$ cat config.mk
export PLATFORM = ihp-sg13g2
export DESIGN_NAME = dff_pipe
export DESIGN_NICKNAME = d
export VERILOG_FILES = /design/src/rtl/dff_pkg.sv /design/src/rtl/dff_stage.sv /design/src/rtl/dff_pipe.sv
export SDC_FILE = /design/constraint.sdc
export NUM_CORES = 1
export LEC_CHECK = 0
export BUFFER_PORTS_ARGS = -buffer_cell sg13g2_buf_2
export CORE_UTILIZATION = 50
export DETAILED_ROUTE_END_ITERATION = 6
export PLACE_DENSITY = 0.74
export SYNTH_ARGS = -nofsm -noshare
export SYNTH_HDL_FRONTEND = slang
export SYNTH_SLANG_ARGS = --single-unit
$ cat constraint.sdc
create_clock -name CLK -period 1.5 [get_ports CLK]
set_input_delay 0.075 -clock CLK [delete_from_list [all_inputs] [get_ports CLK]]
set_output_delay 0.075 -clock CLK [all_outputs]
set_load 0.02 [all_outputs]
$ cat src/rtl/dff_pkg.sv
// Shared types and constants for the dff_pipe register slice and its stage cell.
package dff_pkg;

    localparam int WIDTH_MIN = 1;
    localparam int WIDTH_MAX = 64;
    localparam int DEPTH_MIN = 1;
    localparam int DEPTH_MAX = 16;

    // Data field is sized for the widest legal slice; narrower stages zero-extend.
    typedef struct packed {
        logic [WIDTH_MAX-1:0] data;
        logic                 valid;
    } stage_t;

    function automatic int count_w(input int depth);
        return $clog2(depth + 1);
    endfunction

endpackage

$ cat src/rtl/dff_stage.sv
// One dff_pipe stage: WIDTH data bits plus a valid bit, with stall hold.
// With DFF_PIPE_SCAN_EN defined the data bits also form a serial scan segment.
module dff_stage
    import dff_pkg::*;
#(
    parameter int WIDTH = 8
) (
    input  logic             CLK,
    input  logic             RST,
    input  logic             EN,
    input  logic             SE,
    input  logic [WIDTH-1:0] D,
    input  logic             VALID_IN,
    input  logic             SI,
    output logic [WIDTH-1:0] Q,
    output logic             VALID_OUT,
    output logic             SO
);

    stage_t r;

`ifdef DFF_PIPE_SCAN_EN
    logic [WIDTH-1:0] shifted;

    // SI enters bit 0; the old MSB leaves through SO toward the next stage.
    assign shifted = WIDTH'({r.data[WIDTH-1:0], SI});
`endif

    always_ff @(posedge CLK) begin
        if (RST) begin
            r <= '0;
`ifdef DFF_PIPE_SCAN_EN
        end else if (SE) begin
            r.data <= WIDTH_MAX'(shifted);
`endif
        end else if (EN) begin
            r.data  <= WIDTH_MAX'(D);
            r.valid <= VALID_IN;
        end
    end

    assign Q         = r.data[WIDTH-1:0];
    assign VALID_OUT = r.valid;

`ifdef DFF_PIPE_SCAN_EN
    assign SO = r.data[WIDTH-1];
`else
    logic unused_scan;
    assign unused_scan = SE ^ SI;
    assign SO          = 1'b0;
`endif

    // Bits above WIDTH are always zero and exist only because of the shared struct.
    logic unused_hi;
    assign unused_hi = |(r.data >> WIDTH);

endmodule

$ cat src/rtl/dff_pipe.sv
// dff_pipe: WIDTH x DEPTH register slice with per-stage valid, stall and COUNT.
// Define DFF_PIPE_SCAN_EN to chain every data bit into one scan path SI -> SO.
module dff_pipe
    import dff_pkg::*;
#(
    parameter int WIDTH = 8,
    parameter int DEPTH = 3
) (
    input  logic                      CLK,
    input  logic                      RST,
    input  logic                      EN,
    input  logic [WIDTH-1:0]          D,
    input  logic                      VALID_IN,
    output logic [WIDTH-1:0]          Q,
    output logic                      VALID_OUT,
    output logic [count_w(DEPTH)-1:0] COUNT,
    input  logic                      SE,
    input  logic                      SI,
    output logic                      SO
);

    localparam int CW = count_w(DEPTH);

    logic [DEPTH:0][WIDTH-1:0] data_chain;
    logic [DEPTH:0]            vld_chain;
    logic [DEPTH:0]            scan_chain;
    logic                      advance;

    assign data_chain[0] = D;
    assign vld_chain[0]  = VALID_IN;
    assign scan_chain[0] = SI;

    for (genvar k = 0; k < DEPTH; k++) begin : g_stage
        dff_stage #(
            .WIDTH(WIDTH)
        ) u_stage (
            .CLK      (CLK),
            .RST      (RST),
            .EN       (EN),
            .SE       (SE),
            .D        (data_chain[k]),
            .VALID_IN (vld_chain[k]),
            .SI       (scan_chain[k]),
            .Q        (data_chain[k+1]),
            .VALID_OUT(vld_chain[k+1]),
            .SO       (scan_chain[k+1])
        );
    end

    assign Q         = data_chain[DEPTH];
    assign VALID_OUT = vld_chain[DEPTH];
    assign SO        = scan_chain[DEPTH];

`ifdef DFF_PIPE_SCAN_EN
    assign advance = EN && !SE;
`else
    assign advance = EN;
`endif

    // Occupancy tracks the valid word entering against the one leaving the last stage.
    always_ff @(posedge CLK) begin
        if (RST) begin
            COUNT <= '0;
        end else if (advance) begin
            if (VALID_IN && !VALID_OUT) begin
                COUNT <= COUNT + CW'(1);
            end else if (!VALID_IN && VALID_OUT) begin
                COUNT <= COUNT - CW'(1);
            end
        end
    end

endmodule

==> reports/qor.txt, run 1 <==
Synth Instances: 143
Number of diodes: 0
Metal3 Routed Length: 1420 µm
Vias in the first global route: 1070
Clock buffer depth: 2
Total CTS buffers: 9
Maxcap violations: 0
# clock sinks: 29
Critical Path RT: 1600 ps
Worst Hold Depth: 2
DP HPWL: 2460 µm
Syn Std Cell Area: 2470 µm²
Synth top area share: 57.6%
P&R area growth vs syn: 17.6%
Status: finished clean
CTS tree: done
Final count of negative-setup-slack endpoints: 0
Final slew viol count: 0
Synth area leader: dfrbpq_1
TAP cells: 0
Compound-cell area share of the yosys netlist: 10.4%
Tot GR Track Use: 4.63%
Routed Antenna Nets: 0
Detailed Routing Iterations Pass 1: 4
Routed via count: 965
Max-fanout violation count: 0
Final-report hold violation count: 0
WL Metal2: 1750 µm
CP cell instances: nor2b_1 > a22oi_1 > mux2_1
Slew @ Worst Pin: 150 ps
Reg2reg start: g_stage[2].u_stage.VALID_OUT
Starting density of the core: 52.1%
Crit path max fanout: 5
GP Congestion: 0.508
WS Path Type: flip-flop to flip-flop
Max stage delay on crit path: 230 ps
Top cells by area, synth: dfrbpq_1 (58%), a21oi_1 (9.9%), nand2b_1 (9.9%)
Die W: 105 µm
Routed wire length on Metal4: 33 µm
Post-synthesis sequential area ratio: 57.6%
Post-route clock period utilization: 47.6%
Worst path top cell family by delay: flip-flops
Design area: 2900 µm²
R2R Setup Slk: 790 ps
Final worst slack: 785 ps
Pwr Total: 0.00157 W
Total gr overflow: 0
FF+latch count, synth: 29
Worst Path Buf+Inv: 0
Largest family of logic cells by synthesized area: simple AND/OR/NAND/NOR gates
Startpoint type of the worst setup path: flip-flop
YS warnings: 1
DR vias/cell: 4.83
Yosys cell types: 15
Commonest cells in the netlist: dfrbpq_1 (29), nand2_1 (28), a21oi_1 (27), nand2b_1 (27), buf_1 (11)
DR WL/cell: 16.0 µm
Routed wire length: 3200 µm
Initial antenna violation count: 0
Worst hold path type: input port to flip-flop
Post-CTS Setup Repair Bufs: 0
Critical Path AT: 810 ps
Worst Hold Launch: RST
Lkg Pwr: 125 nW
Full die area: 11100 µm²
Crit end category: flip-flop
R2R Path End: COUNT[1]
Drc violations: 0
Top FF cell, synth: dfrbpq_1
Worst hold endpoint: g_stage[1].u_stage.Q[7]
Post-DP Area: 2760 µm²
Post-CTS Hold Buffers: 0
DRT iter0 DRCs: 29
Setup TNS: 0 ps
Worst-Skew Late Latency: 210 ps
Reg clk slew, reported paths: 40 ps
Clock Tree Root: buf_4
Die span in y: 105 µm
Row count: 18
NumNets Final: 213
First-pass GRT wire length: 5400 µm
Post-CTS resize count: 0
Final cell count without fillers: 200
Xor/xnor share of the synthesized area: 0.588%
Synthesized area per cell: 17.3 µm²
Pre-CTS setup slack: 576 ps
IO buf count: 22
Most common cell in the netlist: dfrbpq_1
Worst reg-to-reg path cell count: 3
Max rail drop VDD: 5.60 mV
Fmax: 1400 MHz
Slew headroom: 94.0%
H-tree levels: 3
Simple-gate share of the synthesized area: 21.0%
Crit path max-delay cell type: dfrbpq_1
Power per cell area: 542 nW/µm²
Final Skew: 2.58 ps
Final min period: 715 ps
Mux contribution to synthesized area: 1.47%
RSZ-0062 raised after global routing: false
I/O pin total: 26
Largest net degree at the start of global routing: 9
Share of layout cells above drive strength 1: 15.5%
Core Area: 4740 µm²
Placed cell count: 188
==> layout make-up <==
cell class	count	area [µm²]
Fill cell	260	1830
Sequential cell	29	1420
Multi-Input combinational cell	94	824
Timing Repair Buffer	35	294
Tie cell	30	218
Clock buffer	9	131
Clock inverter	3	16.3
==> worst max-delay path by stage <==
| stage | cells after the start | end | slack [ps] | start |
|---|---|---|---|---|
| 2_1_floorplan | 3 | COUNT[1] | 790 | g_stage[2].u_stage.VALID_OUT |
| 3_3_place_gp | 6 | g_stage[2].u_stage.Q[5] | 620 | EN |
| 3_5_place_dp | 6 | g_stage[2].u_stage.Q[6] | 580 | EN |
| 4_1_cts | 3 | COUNT[1] | 780 | g_stage[2].u_stage.VALID_OUT |
| 5_1_grt | 3 | COUNT[1] | 740 | g_stage[2].u_stage.VALID_OUT |
| 6_report | 3 | COUNT[1] | 790 | g_stage[2].u_stage.VALID_OUT |
==> state kept, by name (all words and copies together), names as in the netlist <==
| signal | count |
|---|---|
| g_stage.u_stage.VALID_OUT | 3 |
| g_stage.u_stage.Q | 24 |
| COUNT | 2 |
==> cell families (layout without fill, tap and decap cells) <==
logic type,after synthesis,in the layout
AO/OA/AOI/OAI,28,28
multiplexers,2,2
flip-flops,29,29
buffers and inverters,18,47
AND/OR/NAND/NOR,63,63
XOR/XNOR,1,1
other,2,30
==> metrics by stage <==
stage | hold slack (ps) | util [%]
2_1_floorplan | 180 | -
3_3_place_gp | 236 | 58.2
3_5_place_dp | 243 | 58.2
4_1_cts | 14.7 | 61.3
5_1_grt | 8.32 | 61.3
6_report | 18.9 | 61.3
==> per-layer routing <==
| metal | vias up | GRT usage [%] | share of wire [%] |
|---|---|---|---|
| Metal1 | 553 | - | - |
| Metal5 | - | 0 | 0 |
| Metal2 | 404 | 11.9 | 55 |
| Metal4 | 0 | 0 | 1.0 |
| Metal3 | 8 | 7.22 | 44 |
==> cell usage in the layout, fill, tap and decap left out <==
| cell | synthesis | routed |
|---|---|---|
| a22oi_1 | 1 | 1 |
| xor2_1 | 1 | 1 |
| a21oi_1 | 27 | 27 |
| buf_2 | 0 | 22 |
| tiehi | 1 | 29 |
| dfrbpq_1 | 29 | 29 |
| tielo | 1 | 1 |
| mux2_1 | 2 | 2 |
| nand2_1 | 28 | 28 |
| nand2b_1 | 27 | 27 |
| nor2b_1 | 5 | 5 |
| and2_1 | 1 | 1 |
| buf_1 | 11 | 13 |
| inv_1 | 0 | 3 |
| nor2_1 | 2 | 2 |
| buf_4 | 4 | 9 |
==> report_power, final <==
| group | switching [W] | internal, W |
|---|---|---|
| clock network | 0.000176 | 0.000224 |
| registers | 0.00000864 | 0.00108 |
| logic | 0.0000454 | 0.0000413 |
| total | 0.000231 | 0.00134 |
==> worst register-to-register path, stage delays in order (launching register included) <==
cell and delay (ps):
dfrbpq_1 230, nor2b_1 130, a22oi_1 90, mux2_1 140
No activity file was read; power rests on OpenSTA's default activity.
==> run 2: changes to the inputs <==
Settings changed: ABC_AREA set to 1.
Clock period 1.5 ns to 0.8 ns, I/O delays scaled along.
==> reports/qor.txt, run 2 <==
Full die area: 11000 µm² (-0.49%)
Combinational share of power: 7.9% (+2.4 points)
Status: finished clean
Worst Path Buf+Inv: 1 (+1)
Syn Std Cell Area: 2450 µm² (-0.74%)
Layout Utilization: 62.2% (+0.92 points)
NumNets Final: 216 (+1.4%)
Routed wire length: 3780 µm (+18%)
Critical Path RT: 890 ps (-710 ps)
Worst hold path type: input port to flip-flop
Top FF cell, synth: dfrbpq_1
Drc violations: 0 (unchanged)
TAP cells: 0 (unchanged)
Crit path max-delay cell type: dfrbpq_1
Worst path top cell family by delay: flip-flops
Reg clk slew, reported paths: 40 ps (about the same)
Die span in y: 105 µm (-0.25%)
DR WL/cell: 18.6 µm (+16%)
Most common cell in the netlist: dfrbpq_1
Critical Path AT: 780 ps (-30 ps)
DRT iter0 DRCs: 40 (+38%)
Final count of negative-setup-slack endpoints: 0 (unchanged)
Synth top area share: 58.0% (+0.43 points)
Max rail drop VDD: 9.75 mV (+74%)
CP cell instances: inv_2 > nand2_2 > a21oi_2 > nand3_1 > a21oi_1
Post-synthesis sequential area ratio: 58.0% (+0.43 points)
Startpoint type of the worst setup path: flip-flop
Switching Share: 16.8% (+2.1 points)
Crit end category: flip-flop
Clock buffer depth: 2 (unchanged)
Setup TNS: 0 ps (unchanged)
DP HPWL: 2860 µm (+16%)
Yosys cell types: 19 (+4)
Synth Instances: 139 (-2.8%)
Commonest cells after routing, fill and taps aside: dfrbpq_1 (29), tiehi (29), a21oi_1 (28), o21ai_1 (27), inv_1 (24)
Vias in the first global route: 981 (-8.3%)
Core Area: 4740 µm² (unchanged)
P&R area growth vs syn: 20.3%
YS warnings: 1 (unchanged)
Post-route clock period utilization: 85.8% (+38 points)
Final slew viol count: 0 (unchanged)
Total gr overflow: 0 (unchanged)
Commonest cells in the netlist: dfrbpq_1 (29), a21oi_1 (28), o21ai_1 (27)
Slew headroom: 93.5% (-0.48 points)
CTS tree: done
Starting density of the core: 51.7% (-0.38 points)
# fillers: 232 (-11%)
WS Path Type: flip-flop to flip-flop
Number of diodes: 0 (unchanged)
Synthesized area per cell: 17.6 µm² (+2.1%)
Total CTS buffers: 9 (unchanged)
Row count: 18 (unchanged)
First-pass GRT wire length: 6130 µm (+13%)
Clock Tree Root: buf_4
Worst reg-to-reg path cell count: 5 (+2)
Final min period: 686 ps (-28.2 ps)
Tot GR Track Use: 5.39% (+0.76 points)
I/O pin total: 26 (unchanged)
Slew @ Worst Pin: 162 ps (+12.1 ps)
Crit path max fanout: 3 (-2)
Final-report hold violation count: 0 (unchanged)
# clock sinks: 29 (unchanged)
Psw: 0.000521 W (+130%)
Die W: 105 µm (-0.25%)
RSZ-0062 raised after global routing: false
Lkg Pwr: 131 nW (+4.9%)
Initial antenna violation count: 0 (unchanged)
Synth area leader: dfrbpq_1
Routed Antenna Nets: 0 (unchanged)
Worst-Skew Late Latency: 210 ps (about the same)
Top cells by area, synth: dfrbpq_1 (58%), a21oi_1 (10%), o21ai_1 (10%)
CP Depth: 5 (+2)
Largest net degree at the start of global routing: 9 (unchanged)
FF+latch count, synth: 29 (unchanged)
Fmax: 1460 MHz (+4.1%)
H-tree levels: 3 (unchanged)
DR vias/cell: 4.87 (+0.87%)
Largest register FFs: 24 (unchanged)
Detailed Routing Iterations Pass 1: 4 (unchanged)
Power per cell area: 1050 nW/µm² (+94%)
Final Skew: 4.14 ps (+1.56 ps)
Worst Hold Depth: 3 (+1)
Power share of the clock group: 24.5% (-1.0 points)
Pint: 0.00258 W (+92%)
Maxcap violations: 0 (unchanged)
WHS: 8.51 ps (-10.4 ps)
Share of layout cells above drive strength 1: 18.2% (+2.7 points)
IO buf count: 22 (unchanged)
Routed via count: 988 (+2.4%)
Max stage delay on crit path: 190 ps (-40 ps)
Sequential Power Share: 67.5% (-1.5 points)
GP Congestion: 0.455 (-10%)
Max-fanout violation count: 0 (unchanged)
[run 2: power by group through the flow]
stage | logic (W) | clock network, W | registers (W)
floorplan | 0.000180 | 0 | 0.00212
finish | 0.000246 | 0.000762 | 0.00210
global route | 0.000277 | 0.000857 | 0.00210
CTS | 0.000242 | 0.000786 | 0.00210
global placement | 0.000218 | 0 | 0.00211
detailed placement | 0.000229 | 0 | 0.00212
[run 2: repair_timing]
| action | in CTS | in global routing |
|---|---|---|
| setup buffers | 0 | 0 |
| resized for setup | 0 | 0 |
| hold endpoints to repair | 5 | 1 |
| hold buffers | 4 | 1 |
[run 2: cell type report]
type / instances / area (µm²) / share of cell area [%]
inverters: 25 / 171 / 5.79
tie cells: 30 / 218 / 7.39
clock inverters: 3 / 16.3 / 0.554
flip-flops and latches: 29 / 1420 / 48.2
repair buffers: 40 / 376 / 12.7
multi-input cells: 67 / 615 / 20.9
clock buffers: 9 / 131 / 4.43
[run 2: path summary, 6_finish.rpt]
path                                  end  slack (ps)                    startpoint
setup / recovery                 COUNT[1]         110  g_stage[2].u_stage.VALID_OUT
hold / removal    g_stage[0].u_stage.Q[1]           9                          D[1]
setup reg to reg                 COUNT[1]         110  g_stage[2].u_stage.VALID_OUT
hold reg to reg   g_stage[1].u_stage.Q[1]         290       g_stage[1].u_stage.Q[1]
[run 2: per-stage QoR]
stage	worst slack, ps	area (µm²)	cells	power (W)
finish	114	2950	203	0.00311
global route	60.2	2950	203	0.00324
CTS	111	2930	202	0.00313
detailed placement	80.6	2720	186	0.00235
global placement	120	2720	186	0.00233
floorplan	127	2650	167	0.00230
[run 2: worst min-delay path, stage by stage]
cell and delay [ps]:
buf_2 60, inv_1 30, a21oi_1 60
[run 2: cell families after synthesis]
group	share of synthesized area, %
AND/OR/NAND/NOR	2.96
other	0.593
buffers and inverters	16.3
AO/OA/AOI/OAI	21.0
XOR/XNOR	1.19
flip-flops	58.0
[run 2: per-layer routing]
layer / global-route usage [%] / share of wire, % / routed length [µm]
Metal4: 0 / 1.4 / 52
Metal3: 7.41 / 38 / 1430
Metal5: 0 / 0 / 0
Metal2: 15.1 / 61 / 2300
==> run 3: changes to the inputs <==
Settings changed: CORE_ASPECT_RATIO set to 1.5, CORE_UTILIZATION 50 to 35, PLACE_DENSITY 0.74 to not set.
==> reports/qor.txt, run 3 (synthesis gave the netlist of run 2 again) <==
Combinational share of power: 8.0% (about the same)
Top Layer Used: Metal4
Routed via count: 993 (+0.51%)
Reg2reg start: g_stage[2].u_stage.VALID_OUT
Routed wire length on Metal4: 63 µm (+21%)
Worst hold path type: input port to flip-flop
Fmax: 1320 MHz (-9.5%)
Total gr overflow: 0 (unchanged)
Max-fanout violation count: 0 (unchanged)
Slew @ Worst Pin: 173 ps (+11.2 ps)
DR WL/cell: 17.6 µm (-5.7%)
Slew headroom: 93.1% (-0.45 points)
WS Path Type: input port to flip-flop
Post-CTS Hold Buffers: 6 (+2)
I/O pin total: 26 (unchanged)
IO buf count: 22 (unchanged)
Worst Hold Launch: D[3]
Lkg Pwr: 240 nW (+83%)
Sequential Power Share: 67.2% (-0.3 points)
WL Metal2: 2100 µm (-8.7%)
Largest net degree at the start of global routing: 9 (unchanged)
Crit path max fanout: 8 (+5)
Commonest cells after routing, fill and taps aside: dfrbpq_1 (29), tiehi (29), a21oi_1 (28), o21ai_1 (27)
Pint: 0.00259 W (+0.25%)
Row count: 26 (+8)
Die span in y: 137 µm (+31%)
Clock Tree Root: buf_4
Post-CTS resize count: 0 (unchanged)
Full die area: 14200 µm² (+29%)
Routed Antenna Nets: 0 (unchanged)
Metal3 Routed Length: 1460 µm (+1.9%)
Tot GR Track Use: 4.08% (-1.3 points)
Final Skew: 2.25 ps (-1.89 ps)
Crit end category: flip-flop
Clock buffer depth: 2 (unchanged)
Initial antenna violation count: 0 (unchanged)
# clock sinks: 29 (unchanged)
Maxcap violations: 0 (unchanged)
Setup TNS: 0 ps (unchanged)
Critical Path AT: 850 ps (+70 ps)
Largest register FFs: 24 (unchanged)
RSZ-0062 raised after global routing: false
Starting density of the core: 36.8% (-15 points)
P&R area growth vs syn: 22.1%
Number of diodes: 0 (unchanged)
Reg clk slew, reported paths: 40 ps (about the same)
Power share of the clock group: 24.9% (+0.4 points)
R2R Path End: COUNT[1]
Switching Share: 17.0% (+0.27 points)
Final cell count without fillers: 206 (+1.5%)
Critical Path RT: 890 ps (about the same)
Worst reg-to-reg path cell count: 5 (unchanged)
CTS tree: done
Final slew viol count: 0 (unchanged)
Core Area: 6650 µm² (+40%)
Power per cell area: 1040 nW/µm² (-0.89%)
Crit path launch: RST
First-pass GRT wire length: 6070 µm (-0.95%)
Final min period: 759 ps (+72.4 ps)
Placed cell count: 187 (+0.54%)
Final count of negative-setup-slack endpoints: 0 (unchanged)
DP HPWL: 2730 µm (-4.7%)
Final-report hold violation count: 0 (unchanged)
H-tree levels: 3 (unchanged)
Routed wire length: 3620 µm (-4.3%)
Status: finished clean
Crit path to: g_stage[0].u_stage.Q[3]
Post-route clock period utilization: 94.9% (+9.1 points)
Max rail drop VDD: 3.78 mV (-61%)
NumNets Final: 219 (+1.4%)
GP Congestion: 0.454 (-0.26%)
Psw: 0.000532 W (+2.2%)
Startpoint type of the worst setup path: input port
R2R Setup Slk: 110 ps (about the same)
Vias in the first global route: 1058 (+7.8%)
DR vias/cell: 4.82 (-0.96%)
TAP cells: 0 (unchanged)
Detailed Routing Iterations Pass 1: 3 (-1)
Total CTS buffers: 9 (unchanged)
Post-CTS Setup Repair Bufs: 0 (unchanged)
Drc violations: 0 (unchanged)
Die W: 103 µm (-1.6%)
Worst-Skew Late Latency: 220 ps (about the same)
Share of layout cells above drive strength 1: 18.9% (+0.71 points)
DRT iter0 DRCs: 88 (+120%)
[run 3: cell types whose count changed in the layout (fill, tap and decap cells not counted)]
cell and delta:
buf_2 +2, buf_1 -1, dlygate4sd3_1 +2
[run 3: stage by stage]
| stage | hold slack (ps) | cell area, µm² | worst slack [ps] | total power [W] | util [%] |
|---|---|---|---|---|---|
| CTS | 2.35 | 2970 | 30.4 | 0.00315 | 44.7 |
| global placement | 180 | 2730 | 122 | 0.00234 | 41.0 |
| finish | 3.97 | 2990 | 41.2 | 0.00312 | 45.0 |
| detailed placement | 181 | 2730 | 88.5 | 0.00235 | 41.0 |
| floorplan | 92.7 | 2650 | 127 | 0.00230 | - |
| global route | 3.76 | 2990 | 9.04 | 0.00327 | 45.0 |
[run 3: worst min-delay path by stage]
stage	depth (start not counted)	slack, ps	end
floorplan	1	90	COUNT[1]
global placement	2	180	COUNT[1]
detailed placement	2	180	COUNT[1]
CTS	3	2	g_stage[0].u_stage.Q[4]
global route	3	4	g_stage[0].u_stage.Q[3]
finish	3	4	g_stage[0].u_stage.Q[3]
[run 3: critical path: stages]
cell and delay, ps:
dlygate4sd3_1 360, buf_2 90, inv_2 80, buf_2 140
o21ai_1 60, a21oi_1 80
[run 3: power groups by stage]
stage               sequential (W)  combinational, W  clock, W
floorplan                  0.00212          0.000180         0
global placement           0.00211          0.000223         0
detailed placement         0.00212          0.000228         0
CTS                        0.00210          0.000247  0.000807
global route               0.00210          0.000282  0.000881
finish                     0.00210          0.000248  0.000778
[run 3: layer usage]
| layer | vias up | track usage, % |
|---|---|---|
| Metal3 | 15 | 5.74 |
| Metal1 | 567 | - |
| Metal2 | 411 | 11.0 |
| Metal4 | 0 | 0.201 |
| Metal5 | - | 0 |
[run 3: final cells by class]
class	count	area, µm²
Inverter	25	171
Multi-Input combinational cell	67	615
Timing Repair Buffer	43	419
Clock buffer	9	131
Sequential cell	29	1420
Clock inverter	3	16.3
Fill cell	429	3660
Tie cell	30	218
